===== src/rtl/pipe_pkg.sv =====
// ============================================================================
// Module   : pipe_pkg
// Purpose  : Shared widths, control-bundle layout and bubble encoding for the
//            pipeline stage register.
// Revision : 1.0  initial release
// ============================================================================
`default_nettype none

package pipe_pkg;

    localparam int c_DEFAULT_DATA_W = 96;
    localparam int c_DEFAULT_CTRL_W = 24;

    // A bubble is an all-zero control bundle; slots replicate this bit.
    localparam logic c_BUBBLE_BIT = 1'b0;

    // Bit positions of the control bundle, LSB last.
    typedef struct packed {
        logic [15:0] rsvd;
        logic [2:0]  wb_sel;
        logic [2:0]  alu_op;
        logic        mem_wr;
        logic        reg_wr;
    } ctrl_fields_t;

endpackage

`default_nettype wire


===== src/rtl/pipe_slot.sv =====
// ============================================================================
// Module   : pipe_slot
// Purpose  : One storage entry (valid, ctrl, payload). The clear input
//            dominates load; reset dominates both.
// Revision : 1.0  initial release
// ============================================================================
`default_nettype none

module pipe_slot
    import pipe_pkg::*;
#(
    parameter int DATA_W     = c_DEFAULT_DATA_W,
    parameter int CTRL_W     = c_DEFAULT_CTRL_W,
    parameter int CLEAR_DATA = 0
) (
    input  logic              clk,
    input  logic              reset,
    input  logic              load,
    input  logic              clear,
    input  logic [CTRL_W-1:0] d_ctrl,
    input  logic [DATA_W-1:0] d_data,
    output logic              valid,
    output logic [CTRL_W-1:0] ctrl,
    output logic [DATA_W-1:0] data
);

    logic              r_valid;
    logic [CTRL_W-1:0] r_ctrl;
    logic [DATA_W-1:0] r_data;

    always_ff @(posedge clk) begin
        if (!reset) begin
            r_valid <= 1'b0;
            r_ctrl  <= {CTRL_W{c_BUBBLE_BIT}};
            r_data  <= '0;
        end else if (clear) begin
            r_valid <= 1'b0;
            r_ctrl  <= {CTRL_W{c_BUBBLE_BIT}};
            // Payload is otherwise left stale; it is don't-care while invalid.
            if (CLEAR_DATA != 0) begin
                r_data <= '0;
            end
        end else if (load) begin
            r_valid <= 1'b1;
            r_ctrl  <= d_ctrl;
            r_data  <= d_data;
        end
    end

    assign valid = r_valid;
    assign ctrl  = r_ctrl;
    assign data  = r_data;

endmodule

`default_nettype wire


===== src/rtl/pipe_stage_reg.sv =====
// ============================================================================
// Module   : pipe_stage_reg
// Purpose  : Valid/ready pipeline stage register with flush and stall.
//            Define PIPE_STAGE_SKID_EN for a two-entry skid buffer whose
//            in_ready is fully registered; otherwise a single entry.
// Revision : 1.0  initial release
// ============================================================================
`default_nettype none

module pipe_stage_reg
    import pipe_pkg::*;
#(
    parameter int DATA_W     = c_DEFAULT_DATA_W,
    parameter int CTRL_W     = c_DEFAULT_CTRL_W,
    parameter int CLEAR_DATA = 0
) (
    input  logic              clk,
    input  logic              reset,
    input  logic              in_valid,
    output logic              in_ready,
    input  logic [DATA_W-1:0] in_data,
    input  logic [CTRL_W-1:0] in_ctrl,
    output logic              out_valid,
    input  logic              out_ready,
    output logic [DATA_W-1:0] out_data,
    output logic [CTRL_W-1:0] out_ctrl,
    input  logic              flush,
    input  logic              stall,
    output logic [1:0]        occupancy
);

    logic              w_run;
    logic              w_take_in;
    logic              w_take_out;
    logic              w_main_valid;
    logic [CTRL_W-1:0] w_main_ctrl;
    logic [DATA_W-1:0] w_main_data;
    logic              w_main_load;
    logic              w_main_clear;

    // Reset, flush and stall all block both handshakes for the cycle.
    assign w_run      = reset && !flush && !stall;
    assign out_valid  = w_main_valid && w_run;
    assign out_ctrl   = out_valid ? w_main_ctrl : {CTRL_W{c_BUBBLE_BIT}};
    assign out_data   = w_main_data;
    assign w_take_in  = in_valid && in_ready;
    assign w_take_out = out_valid && out_ready;

`ifdef PIPE_STAGE_SKID_EN

    logic              w_skid_valid;
    logic [CTRL_W-1:0] w_skid_ctrl;
    logic [DATA_W-1:0] w_skid_data;
    logic              w_skid_load;
    logic              w_skid_clear;
    logic              w_main_from_skid;
    logic [CTRL_W-1:0] w_main_d_ctrl;
    logic [DATA_W-1:0] w_main_d_data;

    // Depends only on registered state, so out_ready never reaches in_ready.
    assign in_ready = w_run && !w_skid_valid;

    always_comb begin
        w_main_load      = 1'b0;
        w_main_clear     = 1'b0;
        w_skid_load      = 1'b0;
        w_skid_clear     = 1'b0;
        w_main_from_skid = 1'b0;
        if (flush) begin
            w_main_clear = 1'b1;
            w_skid_clear = 1'b1;
        end else if (w_take_out) begin
            if (w_skid_valid) begin
                w_main_load      = 1'b1;
                w_main_from_skid = 1'b1;
                w_skid_clear     = 1'b1;
            end else if (w_take_in) begin
                w_main_load = 1'b1;
            end else begin
                w_main_clear = 1'b1;
            end
        end else if (w_take_in) begin
            if (w_main_valid) begin
                w_skid_load = 1'b1;
            end else begin
                w_main_load = 1'b1;
            end
        end
    end

    assign w_main_d_ctrl = w_main_from_skid ? w_skid_ctrl : in_ctrl;
    assign w_main_d_data = w_main_from_skid ? w_skid_data : in_data;

    pipe_slot #(
        .DATA_W     (DATA_W),
        .CTRL_W     (CTRL_W),
        .CLEAR_DATA (CLEAR_DATA)
    ) u_main (
        .clk    (clk),
        .reset  (reset),
        .load   (w_main_load),
        .clear  (w_main_clear),
        .d_ctrl (w_main_d_ctrl),
        .d_data (w_main_d_data),
        .valid  (w_main_valid),
        .ctrl   (w_main_ctrl),
        .data   (w_main_data)
    );

    pipe_slot #(
        .DATA_W     (DATA_W),
        .CTRL_W     (CTRL_W),
        .CLEAR_DATA (CLEAR_DATA)
    ) u_skid (
        .clk    (clk),
        .reset  (reset),
        .load   (w_skid_load),
        .clear  (w_skid_clear),
        .d_ctrl (in_ctrl),
        .d_data (in_data),
        .valid  (w_skid_valid),
        .ctrl   (w_skid_ctrl),
        .data   (w_skid_data)
    );

    assign occupancy = {1'b0, w_main_valid} + {1'b0, w_skid_valid};

`else

    assign in_ready = w_run && (!w_main_valid || out_ready);

    always_comb begin
        w_main_load  = 1'b0;
        w_main_clear = 1'b0;
        if (flush) begin
            w_main_clear = 1'b1;
        end else if (w_take_in) begin
            w_main_load = 1'b1;
        end else if (w_take_out) begin
            w_main_clear = 1'b1;
        end
    end

    pipe_slot #(
        .DATA_W     (DATA_W),
        .CTRL_W     (CTRL_W),
        .CLEAR_DATA (CLEAR_DATA)
    ) u_main (
        .clk    (clk),
        .reset  (reset),
        .load   (w_main_load),
        .clear  (w_main_clear),
        .d_ctrl (in_ctrl),
        .d_data (in_data),
        .valid  (w_main_valid),
        .ctrl   (w_main_ctrl),
        .data   (w_main_data)
    );

    assign occupancy = {1'b0, w_main_valid};

`endif

endmodule

`default_nettype wire


===== config.mk =====
export PLATFORM = ihp-sg13g2
export DESIGN_NAME = pipe_stage_reg
export DESIGN_NICKNAME = d
export VERILOG_FILES = /design/src/rtl/pipe_pkg.sv /design/src/rtl/pipe_slot.sv /design/src/rtl/pipe_stage_reg.sv
export SDC_FILE = /design/constraint.sdc
export NUM_CORES = 1
export LEC_CHECK = 0
export BUFFER_PORTS_ARGS = -buffer_cell sg13g2_buf_4
export CAP_MARGIN = 10
export CORE_UTILIZATION = 50
export DETAILED_ROUTE_END_ITERATION = 16
export GPL_TIMING_DRIVEN = 0
export PLACE_DENSITY = 0.82
export SLEW_MARGIN = 20
export SYNTH_ARGS = -nofsm -noshare
export SYNTH_HDL_FRONTEND = slang
export SYNTH_SLANG_ARGS = --single-unit

===== constraint.sdc =====
create_clock -name clk -period 2.4 [get_ports clk]
set_input_delay 0.36 -clock clk [delete_from_list [all_inputs] [get_ports clk]]
set_output_delay 0.36 -clock clk [all_outputs]
set_load 0.02 [all_outputs]

After elaboration in Yosys (flattened, before gate mapping) --
Cells that the tools add are included.
Word-level totals: register bits after elaboration 121, input bits 126, output and inout port bits 124, word-level logic and storage cells 23
Cells by class: muxes and demuxes 6, bitwise gates (word level) 2, reduce and logical (&&, ||, !) cells 12
Operators by type and width (number):
- 24-bit 2-to-1 mux | 1
- 1-bit logical AND | 6
- 1-bit 2-to-1 mux | 5
- 1-bit logical NOT | 3
- 1-bit inverter | 2
- 2-bit AND reduction | 1
- 2-bit OR reduction | 1
- 1-bit logical OR | 1

Depth between registers and ports, before layout --
Gate-level depths: netlist (run 1).
word-level depth 10, mapped depth 7, mapped depth without buffers 3

By module --
From an unflattened synthesis (run 1), not the netlist that was laid out.
Unflattened totals: cell total of the unflattened synthesis 572, area total of the unflattened synthesis 11300.1 um^2
Modules (own cells, without submodules):
- pipe_slot | times used 1, cells an instance 528, area an instance 10750.3 um^2
- pipe_stage_reg | times used 1, cells an instance 44, area an instance 549.8 um^2

Worst setup path before layout (run 1) --
Ideal clock, no wire load.
path kind in2out, start point in flush, end point out out_ctrl[14], arrival 1015 ps, data required time 2040 ps, slack 1025 ps, stages on the path 5, buffers on the path 2, cell sequence buf_4 -> nand2b_2 -> nor3_2 -> buf_2 -> and2_1
On the way: word-level cells in the longest chain between the ends 5
Ends and longest elaborated chain:
- from (decl) | RTL line pipe_stage_reg.sv:27 | input logic flush,
- 1-bit logical NOT | RTL line pipe_stage_reg.sv:42 | assign w_run = reset && !flush && !stall;
- 1-bit logical AND (2 in a row) | RTL line pipe_stage_reg.sv:42
- 1-bit logical AND | RTL line pipe_stage_reg.sv:43 | assign out_valid = w_main_valid && w_run;
- via out_valid | RTL line pipe_stage_reg.sv:23 | output logic out_valid,
- 24-bit 2-to-1 mux | RTL line pipe_stage_reg.sv:44 | assign out_ctrl = out_valid ? w_main_ctrl : {CTRL_W{c_BUBBLE_BIT}};
- to (decl) | RTL line pipe_stage_reg.sv:26 | output logic [CTRL_W-1:0] out_ctrl,
The timed path passes the listed nets, and every way through them passes these cells.

Worst setup path after layout (run 1) --
start point reg u_main.r_valid, in the netlist u_main.valid, end point out out_ctrl[20]
On the way: word-level cells in the longest chain between the ends 2
Ends and longest elaborated chain:
- from (decl) | RTL line pipe_slot.sv:27 | logic r_valid;
- from (signal assigned) | RTL line pipe_slot.sv:33 | r_valid <= 1'b0;
- from (signal assigned) | RTL line pipe_slot.sv:37 | r_valid <= 1'b0;
- from (signal assigned) | RTL line pipe_slot.sv:44 | r_valid <= 1'b1;
- 1-bit logical AND | RTL line pipe_stage_reg.sv:43
- 24-bit 2-to-1 mux | RTL line pipe_stage_reg.sv:44
Every way passes these cells.

==> reports/qor.csv, run 1 <==
stage,metric,value,unit
global_routing,Overflow after GRT,0,
timing,final setup vio count,0,
synth,dominant synthesized flop cell,dfrbpq_1,
timing,pins over their fanout limit,1,
global_routing,initial antenna violation count,0,
cells_and_area,Final Core Density,0.826,
timing,Max Freq,577,MHz
place,HPWL after DPL,20900,um
clock_tree,root buf cell,buf_8,
detailed_routing,Final ANT Viol Nets,0,
cells_and_area,nets@finish,1038,
timing,clock skew,0.00400,ns
cells_and_area,Storage cell area,5930,um^2
timing,Hold WS,0.190,ns
detailed_routing,via count,4493,
floorplanning,IO Pins,250,
worst_setup_path,critical path peak fanout,8,
floorplanning,Core Footprint,20100,um^2
place,I/O Buffers,246,
clock_tree,# clock sinks,121,
clock_tree,# hold bufs at CTS,0,
place,RD Place Congestion,0.596,
min_path,Hold Path Class,in -> reg,
synth,syn_area_per_cell,22.5,um^2
clock_tree,H-tree depth,5,
detailed_routing,Remaining DRCs,0,
synth,Yosys top cell by area,dfrbpq_1,
clock_tree,clock slew at reported path FFs,0.02,ns
synth,Seq cells post-synth,121,
worst_setup_path,CP Capture Type,output port,
timing,worst slew pin tran,0.412,ns
run_status,failing checks,max-fanout violations,
synth,Yosys top cell area share,0.573,
timing,period utilization,0.722,
timing,Pins Over Slew Limit,0,
floorplanning,TAP cells,0,
global_routing,GRT Util Overall,0.109,
timing,setup ws final,0.667,ns
synth,warnings from Yosys,1,
detailed_routing,1st-pass router iterations,4,
cells_and_area,Multi-input gate area,3880,um^2
global_routing,busiest grt layer,Metal2,
clock_tree,Worst-Skew Late Latency,0.36,ns
timing,Final Hold Fails,0,
synth,sequential cell area fraction in the yosys report,0.573,
worst_setup_path,startpoint types,flip-flop,
synth,synth top area cells,"dfrbpq_1 57%, mux2_1 21%, and2_1 11%",
cells_and_area,share of cells above drive strength 1,0.342,
timing,final setup TNS,0,ns
floorplanning,die area,32000,um^2
global_routing,GR Util Metal3,0.165,
pwr,peak supply drop,8.04,mV
detailed_routing,WL/cell,28.2,um
detailed_routing,DR vias/cell,4.90,
global_routing,largest net degree at the start of global routing,17,
run_status,status,"finished, violations left",
clock_tree,Max clock buf depth,3,
floorplanning,die height,179,um
floorplanning,Starting Density,0.516,
clock_tree,CTS tree,done,
cells_and_area,synthesis-to-finish area growth,60.2,%
global_routing,vias in the first global route,5064,
global_routing,Metal4 Usage GRT,0,
worst_setup_path,WP data required,2.04,ns
worst_setup_path,"Arr. time, crit path",1.37,ns
clock_tree,cts bufs inserted,49,
global_routing,Metal2 usage,0.283,
floorplanning,row count,37,
detailed_routing,Detailed Route WL,25900,um
synth,Yosys cell types,20,
synth,"top cells by count, synth","121 x and2_1, 121 x dfrbpq_1, 120 x mux2_1",
timing,Tmin final,1.73,ns
clock_tree,cts repair resizes,0,
worst_setup_path,WS Path Type,reg -> out,
timing,Slew Limit Headroom,0.836,
global_routing,first-pass GRT wire length,38400,um
cells_and_area,antenna diode count,0,
job,max cap viols,0,
synth,Syn Std Cell Area,10400,um^2
detailed_routing,Iter 0 DRT Violations,159,
clock_tree,Post-CTS Setup Inserts,0,
timing,RSZ-0062 raised after global routing,no,
floorplanning,Die Span X,179,um
place,Post-Place Worst Slack,0.476,ns
cells_and_area,fillcell total,719,
synth,Post-Syn Instances,461,
pwr,PwrDens,361,nW/um^2
pwr,Leak Pwr,392,nW
-- metrics by stage --
| step | power [mW] | cell area (um^2) | instances |
|---|---|---|---|
| detailed placement | 3.24 | 15000 | 861 |
| floorplan | 3.02 | 11200 | 581 |
| global placement | 3.22 | 14800 | 827 |
| finish | 5.98 | 16600 | 917 |
| CTS | 6.00 | 16600 | 917 |
| global route | 6.14 | 16600 | 917 |
-- metal layers --
metal,share of wire,vias up,wire [um]
Metal5,0.00077,-,20
Metal4,0.013,2,348
Metal3,0.42,51,11000
Metal2,0.56,1993,14500
Metal1,-,2447,-
-- state kept, by name, indices dropped and copies added (netlist names) --
register	count
u_main.data	96
u_main.valid	1
u_main.ctrl	24
-- where the power goes --
part / internal (mW) / switching, mW
registers: 2.82 / 0.0234
logic: 0.227 / 0.155
clock network: 1.98 / 0.781
total: 5.02 / 0.959
-- area by class of cell --
| cell class | count | share of cell area |
|---|---|---|
| plain buffers | 40 | 0.0311 |
| clock buffers | 49 | 0.0907 |
| clock inverters | 7 | 0.00230 |
| inverters | 2 | 0.000657 |
| multi-input cells | 296 | 0.234 |
| flip-flops and latches | 121 | 0.357 |
| tie cells | 122 | 0.0534 |
| repair buffers | 280 | 0.230 |
-- placed cells by master (no fill, tap or decap) --
cell	instances
buf_4	251
and2_1	121
dfrbpq_1	121
tiehi	121
mux2_1	120
buf_1	57
buf_8	42
nand3b_1	24
a21oi_1	24
buf_16	17
inv_1	9
buf_2	2
nand2b_2	1
nor3_2	1
nor2b_1	1
nor3_1	1
or4_1	1
nor2_1	1
a221oi_1	1
tielo	1
-- cell families after synthesis --
| logic type | synth area share |
|---|---|
| AOI/OAI and AO/OA | 0.0224 |
| DFF | 0.573 |
| buffers and inverters | 0.0508 |
| muxes | 0.210 |
| and+or+nand+nor | 0.142 |
| other | 0.00140 |
-- path summary, 6_finish.rpt --
| path | start | to | slack, ns | cells after the start |
|---|---|---|---|---|
| max | u_main.valid | out_ctrl[20] | 0.67 | 6 |
| min | in_data[81] | u_main.data[81] | 0.19 | 2 |
| max reg2reg | u_main.valid | u_main.data[48] | 0.71 | 8 |
| min reg2reg | u_main.valid | u_main.valid | 0.37 | 2 |
-- critical path, stage by stage (launching register included) --
cell      delay [ns]
dfrbpq_1        0.20
inv_1           0.07
nor3_2          0.20
buf_2           0.15
buf_1           0.15
and2_1          0.14
buf_4           0.11
Note: power is estimated with default switching activity, not from simulation.
==> inputs of run 2 (changes only) <==
Clock period 2.4 ns to 1.7 ns, I/O delays scaled along.
==> run 2 against run 1 <==
  * The flow still finishes with violations (max-fanout violations)
  * Clock power increased by 41%
  * Wire length about the same
  * Die area did not move
  * Sequential power up 41%
  * Worst hold slack got worse by 0.11 ns
  * Critical path type unchanged
  * Largest cell class unchanged
  * Largest power group unchanged
  * Highest routed layer is now Metal4
==> reports/qor.csv, run 2 (synthesis results as in run 1) <==
stage,metric,value,unit
clock_tree,clock slew at reported path FFs,0.02,ns
cells_and_area,max FFs per register,96,
pwr,peak supply drop,11.4,mV
cells_and_area,post-route cell area,16600,um^2
timing,worst slew pin tran,0.267,ns
timing,Slew Limit Headroom,0.893,
detailed_routing,Detailed Route WL,25900,um
detailed_routing,WL/cell,28.2,um
worst_setup_path,Worst path slowest cell,dfrbpq_1,
pwr,Leak Pwr,392,nW
detailed_routing,Final ANT Viol Nets,0,
detailed_routing,1st-pass router iterations,4,
timing,Pins Over Slew Limit,0,
timing,RSZ-0062 raised after global routing,no,
clock_tree,Max clock buf depth,3,
cells_and_area,most frequent cells in the layout,"251 x buf_4, 121 x and2_1, 121 x dfrbpq_1, 121 x tiehi, 120 x mux2_1",
clock_tree,Worst-Skew Late Latency,0.36,ns
place,RD Place Congestion,0.596,
cells_and_area,Final Core Density,0.827,
global_routing,initial antenna violation count,0,
timing,period utilization,0.930,
cells_and_area,synthesis-to-finish area growth,60.3,%
floorplanning,die height,179,um
timing,Max Freq,632,MHz
floorplanning,Die Span X,179,um
cells_and_area,share of cells above drive strength 1,0.344,
worst_setup_path,CP Capture Type,output port,
clock_tree,# hold bufs at CTS,0,
clock_tree,H-tree depth,5,
clock_tree,CTS tree,done,
cells_and_area,"commonest non-fill, non-tap cell in the layout",buf_4,
detailed_routing,DR vias/cell,4.90,
pwr,PwrDens,509,nW/um^2
global_routing,vias in the first global route,5064,
place,Post-Place Cell Area,15000,um^2
detailed_routing,Metal3 wire len,11000,um
timing,final setup vio count,0,
run_status,failing checks,max-fanout violations,
job,max cap viols,0,
detailed_routing,Metal4 WL post-DR,349,um
clock_tree,# clock sinks,121,
pwr,total power,8.45,mW
worst_setup_path,CP Cell Sequence,inv_1 -> nor3_2 -> buf_2 -> buf_1 -> and2_1 -> buf_4,
cells_and_area,nets@finish,1039,
worst_setup_path,"Arr. time, crit path",1.33,ns
global_routing,first-pass GRT wire length,38400,um
floorplanning,TAP cells,0,
worst_setup_path,startpoint types,flip-flop,
run_status,status,"finished, violations left",
worst_setup_path,max incr delay on CP,0.20,ns
clock_tree,cts bufs inserted,49,
worst_setup_path,critical path peak fanout,8,
detailed_routing,Iter 0 DRT Violations,182,
timing,Final Hold Fails,0,
detailed_routing,Top Metal Used,Metal4,
global_routing,largest net degree at the start of global routing,17,
timing,final setup TNS,0,ns
timing,clock skew,0.00441,ns
worst_setup_path,WP data required,1.44,ns
timing,pins over their fanout limit,1,
timing,Tmin final,1.58,ns
floorplanning,row count,37,
detailed_routing,via count,4502,
place,I/O Buffers,246,
floorplanning,Core Footprint,20100,um^2
floorplanning,IO Pins,250,
cells_and_area,antenna diode count,0,
detailed_routing,Metal2 wire length,14500,um
floorplanning,Starting Density,0.516,
floorplanning,die area,32000,um^2
clock_tree,root buf cell,buf_8,
detailed_routing,Remaining DRCs,0,
global_routing,GRT Util Overall,0.109,
place,HPWL after DPL,20900,um
min_path,Hold Path Class,in -> reg,
global_routing,Overflow after GRT,0,
worst_setup_path,WS Path Type,reg -> out,
-- run 2: metrics by stage --
stage	setup WS (ns)	hold WS, ns	instances
after detailed placement	-0.119	0.364	861
after floorplan	0.535	0.319	581
after global placement	0.343	0.337	827
after global routing	0.0240	0.0556	918
after CTS	0.0330	0.0669	917
final	0.119	0.0836	918
-- run 2: repair_timing --
action,CTS,global route
setup buffers,0,1
setup endpoints to repair,4,16
pin swaps,0,1
hold endpoints to repair,0,0
resized for setup,1,1
-- run 2: path summary, 6_finish.rpt --
check | start | to | slack [ns] | cells past startpoint
setup / recovery | u_main.valid | out_ctrl[20] | 0.12 | 6
hold / removal | in_data[81] | u_main.data[81] | 0.08 | 2
setup reg to reg | u_main.valid | u_main.data[48] | 0.18 | 8
hold reg to reg | u_main.valid | u_main.valid | 0.37 | 2
-- run 2: power by group --
part	internal (mW)	switching [mW]	total (mW)
clock	2.79	1.10	3.90
sequential	3.98	0.0329	4.01
combinational	0.321	0.219	0.540
total	7.09	1.35	8.45
-- run 2: area by class of cell --
type,count,area [um^2]
clock inverters,7,38.1
multi-input cells,296,3880
plain buffers,40,515
tie cells,122,885
inverters,2,10.9
flip-flops and latches,121,5930
repair buffers,281,3830
fillers,716,3480
clock buffers,49,1500
-- run 2: layer usage --
metal | track usage | vias up
Metal4 | 0 | 0
Metal5 | 0 | -
Metal2 | 0.283 | 2000
Metal3 | 0.165 | 52
Metal1 | - | 2450
-- run 2: critical path: cells and delay by family (launching register included) --
family        cells  cell delay [ns]
buf+inv           4             0.47
simple gates      2             0.30
flops             1             0.20
==> inputs of run 3 (changes only) <==
Settings changed: CORE_ASPECT_RATIO set to 0.8, SKIP_CTS_REPAIR_TIMING set to 1.
==> run 3 against run 2 <==
  * The run still ends with max-fanout violations unresolved
  * Non-clock buffer count stayed put
  * Setup slack worse by 0.033 ns
  * Critical path depth stayed put
  * Clock skew is 0.00081 ns higher
  * Maximum frequency is 2.1% lower
  * Total power is 0.23% higher
  * Sequential share of layout area hardly changed
  * Via count is 2.2% higher
  * Sequential cell count stayed put
  * Clock power hardly changed
  * Die area is 0.20% higher
  * Critical endpoint is now out_ctrl[4]
  * Largest cell class unchanged
  * Highest routed layer unchanged
==> reports/qor.csv, run 3 (synthesis results as in run 1) <==
stage,metric,value,unit
worst_setup_path,Worst Reg-to-Reg Cells,8,
global_routing,first-pass GRT wire length,39800,um
worst_setup_path,WP data required,1.44,ns
timing,pins over their fanout limit,1,
timing,period utilization,0.950,
place,HPWL after DPL,21300,um
detailed_routing,WL/cell,29.3,um
clock_tree,H-tree depth,5,
timing,Max Freq,619,MHz
place,Post-Place Cell Area,15000,um^2
floorplanning,TAP cells,0,
cells_and_area,synthesis-to-finish area growth,60.3,%
place,I/O Buffers,246,
timing,RSZ-0062 raised after global routing,no,
floorplanning,die area,32100,um^2
cells_and_area,share of cells above drive strength 1,0.343,
detailed_routing,Iter 0 DRT Violations,212,
timing,clock skew,0.00521,ns
detailed_routing,Detailed Route WL,26900,um
pwr,PwrDens,510,nW/um^2
pwr,total power,8.47,mW
timing,Slew Limit Headroom,0.890,
cells_and_area,"commonest non-fill, non-tap cell in the layout",buf_4,
worst_setup_path,CP Capture Type,output port,
floorplanning,Starting Density,0.518,
floorplanning,IO Pins,250,
timing,Pins Over Slew Limit,0,
global_routing,largest net degree at the start of global routing,17,
worst_setup_path,max incr delay on CP,0.21,ns
pwr,Leak Pwr,395,nW
worst_setup_path,startpoint types,flip-flop,
timing,Hold WS,0.0792,ns
worst_setup_path,CP Cell Sequence,inv_1 -> nor3_2 -> buf_1 -> buf_1 -> and2_1 -> buf_4,
timing,Final Hold Fails,0,
worst_setup_path,WP buf/inv,4,
detailed_routing,1st-pass router iterations,4,
run_status,status,"finished, violations left",
worst_setup_path,WS Path Type,reg -> out,
cells_and_area,antenna diode count,0,
timing,worst slew pin tran,0.277,ns
global_routing,GRT Util Overall,0.113,
min_path,Hold Path Class,in -> reg,
place,Post-Place Worst Slack,-0.138,ns
clock_tree,Worst-Skew Late Latency,0.37,ns
cells_and_area,post-route cell area,16600,um^2
detailed_routing,via count,4602,
floorplanning,die height,164,um
clock_tree,root buf cell,buf_8,
worst_setup_path,critical path peak fanout,8,
detailed_routing,DR vias/cell,5.01,
worst_setup_path,largest delay contributor family on the critical path,buffers and inverters,
cells_and_area,most frequent cells in the layout,"251 x buf_4, 121 x and2_1, 121 x dfrbpq_1, 121 x tiehi, 120 x mux2_1",
place,RD Place Congestion,0.588,
timing,setup ws final,0.0853,ns
cells_and_area,max FFs per register,96,
global_routing,initial antenna violation count,0,
timing,final setup TNS,0,ns
timing,final setup vio count,0,
min_path,Hold Crit Depth,2,
clock_tree,Max clock buf depth,3,
cells_and_area,nets@finish,1039,
worst_setup_path,Worst path slowest cell,dfrbpq_1,
clock_tree,clock slew at reported path FFs,0.02,ns
timing,Tmin final,1.61,ns
run_status,failing checks,max-fanout violations,
floorplanning,Core Footprint,20000,um^2
worst_setup_path,"Arr. time, crit path",1.36,ns
clock_tree,# clock sinks,121,
clock_tree,cts bufs inserted,49,
detailed_routing,Remaining DRCs,0,
global_routing,Overflow after GRT,0,
worst_setup_path,Crit path depth,6,
detailed_routing,Final ANT Viol Nets,0,
global_routing,vias in the first global route,5100,
floorplanning,row count,33,
job,max cap viols,0,
clock_tree,CTS tree,done,
worst_setup_path,"most used cell, CP",buf_1,
pwr,peak supply drop,7.85,mV
floorplanning,Die Span X,196,um
run 3: metal layers:
layer   up-vias  track usage  wire, um
Metal1     2448            -         -
Metal2     2088        0.303     15000
Metal3       66        0.166     11200
Metal4        0      0.00229       623
Metal5        -            0         0
run 3: metrics by stage:
| step | instances | util |
|---|---|---|
| CTS | 917 | 0.829 |
| global placement | 827 | 0.740 |
| global route | 918 | 0.830 |
| finish | 918 | 0.830 |
| detailed placement | 861 | 0.752 |
| floorplan | 581 | - |
run 3: worst paths after layout:
check	from	end	slack (ns)
setup / recovery	u_main.valid	out_ctrl[4]	0.09
hold / removal	in_data[79]	u_main.data[79]	0.08
setup reg to reg	u_main.valid	u_main.data[9]	0.13
hold reg to reg	u_main.data[79]	u_main.data[79]	0.38
run 3: power breakdown:
group	switching (mW)	internal [mW]	total, mW
Combinational	0.223	0.321	0.544
Clock	1.12	2.80	3.91
Sequential	0.0325	3.98	4.01
run 3: layout make-up:
class / count / area (um^2)
plain buffers: 40 / 515
clock buffers: 49 / 1500
clock inverters: 7 / 38.1
fillers: 671 / 3410
inverters: 2 / 10.9
multi-input cells: 296 / 3880
flip-flops and latches: 121 / 5930
tie cells: 122 / 885
repair buffers: 281 / 3830
